$ cat src/rtl/rr_lock_arbiter.sv
// rr_lock_arbiter: round-robin arbiter that locks a grant for a whole
// multi-beat transaction. The rotating priority pointer lives inside the
// block and only moves when a transaction ends, so fairness is counted in
// transactions rather than beats.
module rr_lock_arbiter #(
    parameter int N         = 4,
    parameter int MAX_BEATS = 16,
    localparam int ID_W     = $clog2(N)
) (
    input  logic            clk,
    input  logic            rst,
    input  logic [N-1:0]    request,
    input  logic [N-1:0]    last,
    input  logic            ready,
    output logic [N-1:0]    grant,
    output logic            grant_valid,
    output logic [ID_W-1:0] grant_id,
    output logic            beat
);

    // A limit of 0 means unlimited, but the counter still needs one bit.
    localparam int CNT_W = (MAX_BEATS == 0) ? 1 : $clog2(MAX_BEATS + 1);

    typedef enum logic {IDLE, BUSY} state_t;

    state_t            state;
    logic [N-1:0]      ptr;
    logic [CNT_W-1:0]  cnt;

    logic              owner_req;
    logic              owner_last;
    logic              limit_hit;
    logic              end_evt;
    logic [N-1:0]      rot;
    logic [N-1:0]      arb_ptr;
    logic [N-1:0]      win;
    logic [ID_W-1:0]   win_id;

    // First asserted request at or above the one-hot pointer, wrapping round.
    function automatic logic [N-1:0] arbitrate(input logic [N-1:0] p,
                                               input logic [N-1:0] req);
        logic [N-1:0] res;
        int           base;
        int           idx;
        logic         found;
        res   = '0;
        base  = 0;
        found = 1'b0;
        for (int i = 0; i < N; i++) begin
            if (p[i]) begin
                base = i;
            end
        end
        for (int k = 0; k < N; k++) begin
            idx = base + k;
            if (idx >= N) begin
                idx = idx - N;
            end
            if (!found && req[idx[ID_W-1:0]]) begin
                res[idx[ID_W-1:0]] = 1'b1;
                found              = 1'b1;
            end
        end
        return res;
    endfunction

    assign owner_req  = |(grant & request);
    assign owner_last = |(grant & last);
    assign beat       = grant_valid & ready & owner_req;
    assign limit_hit  = (MAX_BEATS != 0) && (int'(cnt) + 1 == MAX_BEATS);
    assign end_evt    = (state == BUSY) &&
                        (!owner_req || (beat && (owner_last || limit_hit)));

    // Rotating the ending grant gives its owner the lowest priority next.
    assign rot     = {grant[N-2:0], grant[N-1]};
    assign arb_ptr = end_evt ? rot : ptr;
    assign win     = arbitrate(arb_ptr, request);

    // Binary index of the winning requester for the registered grant_id.
    always_comb begin
        win_id = '0;
        for (int i = 0; i < N; i++) begin
            if (win[i]) begin
                win_id = ID_W'(i);
            end
        end
    end

    // Grant FSM: take a winner from idle, hold it until an end event, then
    // hand straight over to the next winner or fall back to idle.
    always_ff @(posedge clk or posedge rst) begin
        if (rst) begin
            state       <= IDLE;
            ptr         <= N'(1);
            cnt         <= '0;
            grant       <= '0;
            grant_valid <= 1'b0;
            grant_id    <= '0;
        end else begin
            case (state)
                IDLE: begin
                    if (request != '0) begin
                        grant       <= win;
                        grant_valid <= 1'b1;
                        grant_id    <= win_id;
                        cnt         <= '0;
                        state       <= BUSY;
                    end
                end
                BUSY: begin
                    if (end_evt) begin
                        ptr <= rot;
                        cnt <= '0;
                        if (win != '0) begin
                            grant       <= win;
                            grant_valid <= 1'b1;
                            grant_id    <= win_id;
                        end else begin
                            grant       <= '0;
                            grant_valid <= 1'b0;
                            grant_id    <= '0;
                            state       <= IDLE;
                        end
                    end else if (beat) begin
                        cnt <= cnt + 1'b1;
                    end
                end
                default: begin
                    state <= IDLE;
                end
            endcase
        end
    end

endmodule
$ cat config.mk
export PLATFORM = ihp-sg13g2
export DESIGN_NAME = rr_lock_arbiter
export DESIGN_NICKNAME = d
export VERILOG_FILES = /design/src/rtl/rr_lock_arbiter.sv
export SDC_FILE = /design/constraint.sdc
export NUM_CORES = 1
export LEC_CHECK = 0
export BUFFER_PORTS_ARGS = -buffer_cell sg13g2_buf_2
export CORE_AREA = 20 20 92 95
export CTS_CLUSTER_DIAMETER = 80
export DETAILED_ROUTE_END_ITERATION = 10
export DIE_AREA = 0 0 112 115
export PLACE_DENSITY = 0.68
export SLEW_MARGIN = 20
export SYNTH_ARGS = -nofsm -noshare
export SYNTH_HDL_FRONTEND = slang
export SYNTH_SLANG_ARGS = --single-unit
$ cat constraint.sdc
create_clock -name clk -period 5.5 [get_ports clk]
set_input_delay 0.275 -clock clk [delete_from_list [all_inputs] [get_ports clk]]
set_output_delay 0.275 -clock clk [all_outputs]
set_load 0.01 [all_outputs]
-- Word-level counts from Yosys, hierarchy flattened
Index checks and enable logic that the tools add are counted.
- flip-flop bits (word level): 17
- input bits: 11
- logic and storage cells: 115
- $add $sub $neg: 9
- $lt $le $gt $ge: 12
- eq/ne operators: 4
- muxes and demuxes: 53
- bitwise gates (word level): 8
- reductions and logical operators: 22
- operator list (kind ; number):
    $ge A32 B4 Y1 const B ; 1
    $mux W4 ; 8
    $mux W2 ; 11
    $mux W1 ; 18
    $mux W5 ; 3
    $lt A2 B3 Y1 const B ; 4
    $or A4 B4 Y4 ; 3
    $pmux W5 S2 ; 1
    $ge A3 B3 Y1 const B ; 3
    $logic_and A1 B1 Y1 ; 9
    $and A4 B4 Y4 ; 2
    $bmux W1 S2 ; 4
    $demux W1 S2 ; 4
    $ge A2 B1 Y1 const B ; 4
    $pmux W4 S2 ; 1
    $reduce_bool A4 Y1 ; 2
    $reduce_or A4 Y1 ; 2
    $sub A2 B1 Y2 const B ; 4
    $add A2 B2 Y3 const B ; 2
    $add A5 B1 Y6 const B ; 1
    $eq A6 B5 Y1 const B ; 1
    $reduce_and A2 Y1 ; 3
    $add A5 B1 Y5 const B ; 1
    $logic_not A1 Y1 ; 4
    9 further kinds ; 12

-- Depth between registers and ports, before layout
Gate-level depths: netlist of the first run.
- depth in word-level cells: 30
- depth in mapped cells: 13

-- Worst setup path before layout of the first run
Ideal clock, no wire load.
- kind: input to register
- start point: input request[2]
- end point: register cnt[3]
- library setup time: 0.132 ns
- data arrival time: 1.870 ns
- data required time: 5.368 ns
- setup slack: 3.498 ns
- stages: 12
- path through: buf_8 > a22oi_1 > and2_2 > or3_2 > buf_8 > a22oi_1 > mux2_1 > nand3_1 > a221oi_1 > nor4_2 > nand3_1 > a22oi_1
- word-level cells in the longest chain between the ends: 8
- elaborated cells on any way between the ends: 13
- those cells by class: 2 x eq/ne; 2 x mux; 2 x bitwise; 7 x reduce/logical
- ends and longest elaborated chain (element ; RTL line ; source):
    from (decl) ; 12 ; input logic [N-1:0] request,
    $and A4 B4 Y4 ; 67 ; assign owner_req = |(grant & request);
    $reduce_or A4 Y1 ; 67 ;
    $and A1 B1 Y1 ; 69 ; assign beat = grant_valid & ready & owner_req;
    $logic_and A1 B1 Y1 ; 72 ; (!owner_req || (beat && (owner_last || limit_hit)));
    $logic_or A1 B1 Y1 ; 72 ;
    $logic_and A1 B1 Y1 ; 71 ; assign end_evt = (state == BUSY) &&
    $mux W5 or $ne A3 B2 Y1 (tied branches) ; n/a ;
    $pmux W5 S2 or $reduce_and A2 Y1 (tied branches) ; n/a ;
    to (signal assigned) ; 125 ; cnt <= cnt + 1'b1;
    to (decl) ; 28 ; logic [CNT_W-1:0] cnt;
Parallel ways exist; a longest one is shown, timed or not.
A chain may end at the register's enable or synchronous reset.

-- Worst setup path in the final report of the first run
- start point: register grant[1]
- end point: register cnt[3]
- word-level cells in the longest chain between the ends: 8
- elaborated cells on any way between the ends: 14
- those cells by class: 1 x eq/ne; 2 x mux; 3 x bitwise; 8 x reduce/logical
- ends and longest elaborated chain (element ; RTL line ; source):
    from (decl) ; 15 ; output logic [N-1:0] grant,
    from (signal assigned) ; 103 ; grant <= win;
    from (signal assigned) ; 115 ; grant <= win;
    $and A4 B4 Y4, on equally long branches ; 67, 68 ;
    $reduce_or A4 Y1, on equally long branches ; 67, 68 ;
    $and A1 B1 Y1 or $logic_or A1 B1 Y1 (tied branches) ; 69, 72 ;
    $logic_and A1 B1 Y1 ; 72 ;
    $logic_or A1 B1 Y1 ; 72 ;
    $logic_and A1 B1 Y1 ; 71 ;
    $mux W5 or $ne A3 B2 Y1 (tied branches) ; n/a ;
    $pmux W5 S2 or $reduce_and A2 Y1 (tied branches) ; n/a ;
Parallel ways exist; a longest one is shown, timed or not.

==> results of run 1 <==
## worst register-to-register path, stage by stage (launching register included)
cell      delay [ns]
dfrbpq_1        0.19
buf_1           0.18
a22oi_1         0.12
and2_2          0.15
or3_2           0.21
buf_1           0.14
a22oi_1         0.13
buf_1           0.18
nand2b_1        0.12
nand3_1         0.14
and3_1          0.15
nor4_2          0.29
nand3_1         0.29
a22oi_1         0.12
## cell usage after synthesis, drive strengths merged
master  number
a21o         1
a21oi       17
a221oi       6
a22oi       14
and2         6
and3         2
and4         1
buf          8
dfrbpq      16
inv         18
mux2         3
nand2       18
nand2b       4
nand3       10
nand3b       1
nand4        4
nor2        17
nor2b        6
nor3         8
nor4         2
o21ai       19
or2          3
or3          1
or4          2
## power groups by stage
stage | clock network (mW) | registers, mW | logic, mW
floorplan | 0 | 0.248 | 0.291
global placement | 0 | 0.249 | 0.363
detailed placement | 0 | 0.250 | 0.368
CTS | 0.0601 | 0.248 | 0.372
global route | 0.0635 | 0.252 | 0.417
finish | 0.0589 | 0.248 | 0.376
## through the flow
stage,worst slack [ns],power (mW),utilization (%)
after floorplan,3.50,0.539,-
after global placement,3.12,0.612,49.6
after detailed placement,3.01,0.618,49.6
after CTS,2.99,0.680,51.0
after global routing,2.78,0.733,51.0
final,2.94,0.682,51.0
## registers in the layout, summed over array words and instances (netlist names)
name	count
ptr	3
grant_valid	1
grant_id	2
state	1
grant	4
cnt	5
## final cells by class
class                           instances  area, µm²
Clock buffer                            5       72.6
Fill cell                             313       2510
Inverter                               18       99.8
Multi-Input combinational cell        145       1420
Sequential cell                        16        784
Timing Repair Buffer                   30        250
## layer usage
layer | vias to the layer above | routed length, µm | global-route usage, %
Metal3 | 93 | 2280 | 8.88
Metal5 | - | 0 | 0
Metal1 | 738 | - | -
Metal4 | 0 | 397 | 0.315
Metal2 | 674 | 2450 | 15.1
## worst max-delay path by stage
stage / from / to / slack (ns) / cells past startpoint
floorplan: request[2] / cnt[3]$_DFFE_PP0P_ / 3.50 / 12
global placement: grant[1]$_DFFE_PP0P_ / cnt[3]$_DFFE_PP0P_ / 3.12 / 13
detailed placement: grant[1]$_DFFE_PP0P_ / cnt[3]$_DFFE_PP0P_ / 3.01 / 13
CTS: grant[1]$_DFFE_PP0P_ / cnt[3]$_DFFE_PP0P_ / 2.99 / 13
global route: grant[1]$_DFFE_PP0P_ / cnt[3]$_DFFE_PP0P_ / 2.78 / 12
finish: grant[1]$_DFFE_PP0P_ / cnt[3]$_DFFE_PP0P_ / 2.94 / 13
## cells by family after synthesis
| family | synth area share (%) |
|---|---|
| AO/OA/AOI/OAI | 23.6 |
| buffers and inverters | 10.4 |
| AND/OR/NAND/NOR | 31.8 |
| flip-flops | 32.0 |
| multiplexers | 2.29 |
==> impl_metrics.ini, run 1 <==
[hold_path]
whs_path_depth = 2
hp-start = cnt[4]$_DFFE_PP0P_
hold_class = reg -> reg
min_to = cnt[4]$_DFFE_PP0P_

[placement]
placed_cell_area_um2 = 2550
dp.cells = 209
hpwl_um = 4130
numPortBuffers = 18
gp_congestion = 0.493

[detailed_routing]
drt_wl_total_um = 5130
routed-via-count = 1505
post_drt_wl_per_cell_um = 24.0
dr.pass1.iters = 4
ant_nets = 0
drc = 0
drt_iter0_drc = 107
vias_per_cell = 7.03

[clock_network]
clkTransAtPathRegs_ns = 0.03
root_buffer = buf_4
clock_latency_ns = 0.18
cts_sinks = 16
cts_setup_buffers = 0
htreeDepth = 2
cts_tree = done
cts.hold.buffers_added = 0
cts_made_buffers = 5
cts.path.max_buffers = 2
cts_resized = 0

[critical_path]
timing.critical_path.slowest_cell_delay_ns = 0.29
cpMaxStageDelayCell = nor4_2
crit_fanout = 8
arrival_ns = 2.60
worstPathRequired_ns = 5.55
critical_path_buf_inv_count = 3
critical_path.top_delay_family = simple AND/OR/NAND/NOR gates
path_class = reg -> reg
r2r-start = grant[1]$_DFFE_PP0P_
critPathCaptureType = flip-flop
startpoint_type = flip-flop
reg2regPathDepth = 13
path_cells = buf_1, a22oi_1, and2_2, or3_2, buf_1, a22oi_1, buf_1, nand2b_1, nand3_1, and3_1, nor4_2, nand3_1, a22oi_1
reg2reg_to = cnt[3]$_DFFE_PP0P_
rrSetupSlack_ns = 2.94

[sta]
rsz0062_at_grt = false
drv_fanout = 0
timing.setup.tns_ns = 0
max-slew-margin-rel_pct = 87.2
hold_ws_ns = 0.273
hold_viol = 0
max_freq_ghz = 0.391
finalMaxSlewViolations = 0
min_period_ns = 2.56
min_period_over_period_pct = 46.5
setup_violations = 0
skew_ns = 0.00163
worstMarginPinSlew_ns = 0.321

[floorplan]
num_tap_cells = 0
die_y_um = 115
core-area_um2 = 5140
initial_core_util_pct = 47.8
die_w_um = 112
ios = 19
placementRows = 19
die-area_um2 = 12900

[finish]
stdcell_count = 214
synthToLayoutAreaGrowth_pct = 6.88
final_area_um2 = 2620
final_cell_mix = o21ai_1 (19), buf_2 (18), nand2_1 (17), inv_1 (17), a21oi_1 (17)
final_common_cell = o21ai_1
drive_gt1_share_pct = 15.0
finalNetCount = 227
n_antenna_cell = 0

[yosys]
synthTopCellsByArea = dfrbpq_1 (32%), o21ai_1 (7.0%), a21oi_1 (6.3%)
syn-cell-area_um2 = 2450
yosys_warnings = 1
ys_types = 34
synthCells = 187
synth_area_leader_cell = dfrbpq_1
synth-seq-cells = 16
syn_area_per_cell_um2 = 13.1
syn_nets = 198
synth_top_area_share_pct = 32.0
ys_seq_area_share_pct = 32.0

[grt]
grt_max_degree = 9
grt_pass1_vias = 1414
track_usage_pct = 5.83
grt_first_pass_wirelength_um = 8430
overflow = 0
grt_antenna_before_repair = 0

[pwr]
switching_share_pct = 41.5
p_leak_nw = 167
ir_drop_mv = 2.22
clockPowerShare_pct = 8.6
internal-power_mw = 0.399
seq_power_share_pct = 36.3
p_switching_mw = 0.283
power_density_nw_per_um2 = 260
pwr-share-comb_pct = 55.0

[outcome]
status = finished, final reports clean

[job]
drv_cap = 0
Power figures use the tool's default switching activity.
==> run 2, diff against run 1 <==
- ABC_AREA: not set -> 1
- CORE_AREA: 20 20 92 95 -> 20 20 88 91
- DIE_AREA: 0 0 112 115 -> 0 0 108 111
- PLACE_DENSITY: 0.68 -> 0.72
- clock period: 5.5 -> 2.22 ns (I/O delays scaled with it)
==> run 2 against run 1 <==
Compared with the run above:
- the run now ends with negative setup slack unresolved
- global-route usage is 0.38 points lower
- area after synthesis is 9.8% lower
- critical path depth up 12
- core utilization up 8.8 points
- via count down 8.0%
- cell count increased by 13%
- non-clock buffer count rose by 17
- critical endpoint is now grant[2]$_DFFE_PP0P_
==> impl_metrics.ini, run 2 <==
[grt]
grt_first_pass_wirelength_um = 7340
metal2_usage_pct = 14.0
grtUsagemetal3_pct = 8.61
overflow = 0
grt_max_degree = 9
busiest_layer = Metal2
grt_antenna_before_repair = 0
grt_pass1_vias = 1298
grtUsagemetal4_pct = 0
track_usage_pct = 5.45

[sta]
max_freq_ghz = 0.440
setup_violations = 11
skew_ns = 0.00880
min_period_over_period_pct = 102
worstMarginPinSlew_ns = 0.212
max-slew-margin-rel_pct = 91.6
min_period_ns = 2.27
hold_viol = 0
finalMaxSlewViolations = 0
timing.final.ws_setup_ns = -0.0544
drv_fanout = 0
rsz0062_at_grt = true

[critical_path]
startpoint_type = flip-flop
critPathCaptureType = flip-flop
startpoint = cnt[0]$_DFFE_PP0P_
crit_fanout = 7
critical_path_buf_inv_count = 3
worstPathRequired_ns = 2.29
r2r-start = cnt[0]$_DFFE_PP0P_
path_class = reg -> reg
cpMaxStageDelayCell = dfrbpq_2
rrSetupSlack_ns = -0.05
critPathCapture = grant[2]$_DFFE_PP0P_
arrival_ns = 2.35
critical_path.top_delay_family = simple AND/OR/NAND/NOR gates
path_common_cell = nand2_2
timing.critical_path.slowest_cell_delay_ns = 0.21
crit_cells = 25
reg2reg_to = grant[2]$_DFFE_PP0P_
reg2regPathDepth = 25

[yosys]
syn_area_per_cell_um2 = 11.5
synth_mux_area_share_pct = 0
synth_comb_area_leader = simple AND/OR/NAND/NOR gates
synthCells = 192
synth_top_area_share_pct = 35.4
syn_nets = 203
synth_xor_area_share_pct = 0.656
yosys_warnings = 1
ys_seq_area_share_pct = 35.4
synthTopCellsByArea = dfrbpq_1 (35%), nand2_1 (22%), nand3_1 (8.6%)
synth_most_common_cell = nand2_1
synth_common_cells = nand2_1 (68), nor2_1 (23), nand3_1 (21)
synth_area_leader_cell = dfrbpq_1
syn-cell-area_um2 = 2210
ys_types = 22
synthSimpleGateAreaFrac_pct = 52.5
synth_compound_gate_area_share_pct = 5.91
synth-main-ff-cell = dfrbpq_1
synth-seq-cells = 16

[outcome]
status = finished, violations left
violations = negative setup slack

[floorplan]
die-area_um2 = 12000
num_tap_cells = 0
core-area_um2 = 4600
ios = 19
placementRows = 18
die_w_um = 108
initial_core_util_pct = 48.0
die_y_um = 111

[finish]
final_cell_mix = nand2_1 (47), nand2_2 (34), buf_2 (27), buf_1 (24), nand3_1 (21)
final_area_um2 = 2750
drive_gt1_share_pct = 33.5
final_common_cell = nand2_1
n_antenna_cell = 0
largest_reg_flops = 5
top_register = cnt
top_regs = cnt: 5 flops, grant: 4 flops, ptr: 3 flops
synthToLayoutAreaGrowth_pct = 24.5
finalNetCount = 255

[clock_network]
cts_made_buffers = 5
cts_sinks = 16
cts_tree = done
cts.hold.buffers_added = 0
htreeDepth = 2
root_buffer = buf_2
cts.path.max_buffers = 2
clock_latency_ns = 0.19
clkTransAtPathRegs_ns = 0.05

[job]
drv_cap = 0

[detailed_routing]
drc = 0
drt_wl_total_um = 4990
ant_nets = 0
post_drt_wl_per_cell_um = 20.6
drt_iter0_drc = 72
routed-via-count = 1385
vias_per_cell = 5.72
wl_metal4_um = 222
wl_metal2_um = 2650
dr.pass1.iters = 4
metal3_length_um = 2120

[hold_path]
hold_class = in -> async

[placement]
gp_congestion = 0.492
numPortBuffers = 18
placed_cell_area_um2 = 2450
hpwl_um = 3630
## run 2: worst min path at each step
stage | from | end | slack (ns)
after CTS | rst | grant[1]$_DFFE_PP0P_ | 0.21
after floorplan | cnt[4]$_DFFE_PP0P_ | cnt[4]$_DFFE_PP0P_ | 0.27
after global placement | cnt[4]$_DFFE_PP0P_ | cnt[4]$_DFFE_PP0P_ | 0.28
after detailed placement | cnt[4]$_DFFE_PP0P_ | cnt[4]$_DFFE_PP0P_ | 0.28
after global routing | rst | grant[1]$_DFFE_PP0P_ | 0.22
final | rst | grant[1]$_DFFE_PP0P_ | 0.22
## run 2: layer usage
metal / vias up / share of wire, %
Metal1: 716 / -
Metal2: 632 / 53
Metal3: 37 / 42
Metal4: 0 / 4.5
Metal5: - / 0
## run 2: layout make-up
class / instances / area (µm²)
fillers: 277 / 1850
repair buffers: 47 / 397
inverters: 18 / 99.8
multi-input cells: 156 / 1420
clock buffers: 5 / 45.4
flip-flops and latches: 16 / 791
## run 2: cells by family after synthesis
logic type	after synthesis
buffers and inverters	20
flip-flops	16
AND/OR/NAND/NOR	142
AO/OA/AOI/OAI	13
XOR/XNOR	1
## run 2: worst register-to-register path, stage by stage, from the launching register on
cell	delay (ns)
dfrbpq_2	0.21
nand2_2	0.06
nor2b_2	0.06
nand3_1	0.09
nand2_1	0.06
nand2_2	0.05
nand2_2	0.04
nand2_2	0.11
buf_8	0.11
a21oi_2	0.08
o21ai_1	0.07
buf_2	0.11
nand2_1	0.07
nand2_2	0.07
nand2_2	0.04
nand2_2	0.08
nand2_2	0.07
nor2_2	0.04
nor2_2	0.05
nand3_1	0.13
nor2_2	0.09
nand3_1	0.11
buf_2	0.14
nand2_2	0.09
nand2_1	0.07
nand2_1	0.04
## run 2: through the flow
stage,setup WS (ns),TNS (ns),cells,hold WS (ns),utilization (%)
after detailed placement,-0.0508,-0.411,221,0.283,53.2
final,-0.0544,-0.376,242,0.216,59.8
after global routing,-0.253,-2.66,242,0.216,59.8
after global placement,0.00961,0,221,0.279,53.2
after floorplan,0.152,0,192,0.266,-
after CTS,0.0127,0,228,0.214,54.8
## run 2: timing repair
action                                  CTS  global route
gates resized for setup                   6            34
setup buffers                             2            14
pin swaps                                 1            18
endpoints found under the setup margin   11            12
gates cloned                              0             0
Power of run 2 is left out: the tool's default activity adds up to more than one toggle a clock period on the data nets, which glitch-free logic cannot reach.
==> run 3, diff against run 2 <==
- CORE_AREA: 20 20 88 91 -> 20 20 92 88
- DIE_AREA: 0 0 108 111 -> 0 0 112 108
==> run 3 against run 2 <==
Compared with the run above:
- the run still ends with negative setup slack unresolved
- largest cell class unchanged
- cell area increased by 4.0%
- critical path depth increased by 4
- sequential cell count unchanged
- die area increased by 0.90%
- global-route usage increased by 0.46 points
- clock skew decreased by 0.0050 ns
==> impl_metrics.ini, run 3 (synthesis gave the netlist of run 2 again) <==
[outcome]
status = finished, violations left
violations = negative setup slack

[detailed_routing]
routed-via-count = 1412
drc = 0
drt_wl_total_um = 5260
vias_per_cell = 5.37
ant_nets = 0
drt_iter0_drc = 89
dr.pass1.iters = 4
post_drt_wl_per_cell_um = 20.0

[sta]
min_period_ns = 2.32
max_freq_ghz = 0.431
rsz0062_at_grt = true
worstMarginPinSlew_ns = 0.248
finalMaxSlewViolations = 0
hold_viol = 0
min_period_over_period_pct = 104
skew_ns = 0.00383
drv_fanout = 0
max-slew-margin-rel_pct = 90.1
timing.final.ws_setup_ns = -0.0976
setup_violations = 12

[critical_path]
crit_fanout = 8
cpMaxStageDelayCell = dfrbpq_2
path_class = reg -> reg
startpoint_type = flip-flop
critPathCaptureType = flip-flop
path_common_cell = buf_1
timing.critical_path.slowest_cell_delay_ns = 0.20
arrival_ns = 2.39
worstPathRequired_ns = 2.29

[finish]
final_common_cell = nand2_1
top_regs = cnt: 5 flops, grant: 4 flops, ptr: 3 flops
synthToLayoutAreaGrowth_pct = 29.5
largest_reg_flops = 5
top_register = cnt
finalNetCount = 276
n_antenna_cell = 0
final_cell_mix = nand2_1 (59), buf_1 (44), buf_2 (24), nand2_2 (22), nand3_1 (21)
drive_gt1_share_pct = 25.1
stdcell_count = 263

[hold_path]
hold_class = in -> async

[clock_network]
root_buffer = buf_4
cts.hold.buffers_added = 0
cts_tree = done
clkTransAtPathRegs_ns = 0.04
clock_latency_ns = 0.19
htreeDepth = 2
cts_sinks = 16
cts_made_buffers = 5
cts.path.max_buffers = 2

[grt]
overflow = 0
grt_first_pass_wirelength_um = 8040
grt_antenna_before_repair = 0
grt_max_degree = 9
track_usage_pct = 5.91
grt_pass1_vias = 1389

[floorplan]
die-area_um2 = 12100
die_w_um = 112
core-area_um2 = 4600
die_y_um = 108
ios = 19
initial_core_util_pct = 48.1
num_tap_cells = 0
placementRows = 17

[placement]
hpwl_um = 3620
gp_congestion = 0.501
dp.cells = 223
numPortBuffers = 18

[job]
drv_cap = 0
[run 3: cell types whose count changed in the layout (fill, tap and decap cells not counted), moves of 5 or more]
cell	before	now
nand2_2	34	22
nand2_1	47	59
buf_4	0	5
buf_1	24	44
[run 3: final timing paths]
path / cells past startpoint / to / slack, ns / startpoint
max in group asynchronous: 3 / grant[1]$_DFFE_PP0P_ / 1.68 / rst
min in group clk: 2 / grant_id[0]$_DFFE_PP0P_ / 0.29 / grant_id[0]$_DFFE_PP0P_
min: 2 / grant[2]$_DFFE_PP0P_ / 0.21 / rst
max reg2reg: 29 / grant_valid$_DFFE_PP0P_ / -0.1 / cnt[1]$_DFFE_PP0P_
min reg2reg: 2 / grant_id[0]$_DFFE_PP0P_ / 0.29 / grant_id[0]$_DFFE_PP0P_
max: 29 / grant_valid$_DFFE_PP0P_ / -0.1 / cnt[1]$_DFFE_PP0P_
[run 3: final cells by class]
cell class	count	area [µm²]
fillers	276	1730
flip-flops and latches	16	791
clock buffers	5	72.6
inverters	18	98.0
repair buffers	68	537
multi-input cells	156	1370
[run 3: per-stage QoR]
step	util (%)	setup TNS (ns)	hold WS, ns	area, µm²	setup slack, ns
6_report	62.3	-0.758	0.214	2860	-0.0976
5_1_grt	62.3	-3.08	0.233	2860	-0.268
4_1_cts	59.2	0	0.235	2720	0.00305
3_5_place_dp	53.6	-1.33	0.280	2460	-0.134
3_3_place_gp	53.6	-0.00638	0.278	2460	-0.00323
2_1_floorplan	-	0	0.266	2210	0.152
[run 3: metal layers]
metal | up-vias | wire, µm | global-route usage [%]
Metal2 | 603 | 2740 | 14.1
Metal1 | 758 | - | -
Metal3 | 49 | 2260 | 9.76
Metal5 | - | 2 | 0
Metal4 | 2 | 248 | 0.232
[run 3: critical path, delay by kind of cell, from the launching register on]
| kind | cells | cell delay, ns |
|---|---|---|
| flip-flops | 1 | 0.20 |
| AND/OR/NAND/NOR | 8 | 0.54 |
| buffers and inverters | 20 | 1.36 |
| AO/OA/AOI/OAI | 1 | 0.11 |
[run 3: what timing repair did]
item	4_1_cts	5_1_grt
setup buffers	24	12
resized for setup	4	20
endpoints found under the setup margin	11	12
cloned	0	0
pin swaps	0	7
Power of run 3 is left out for the same reason.
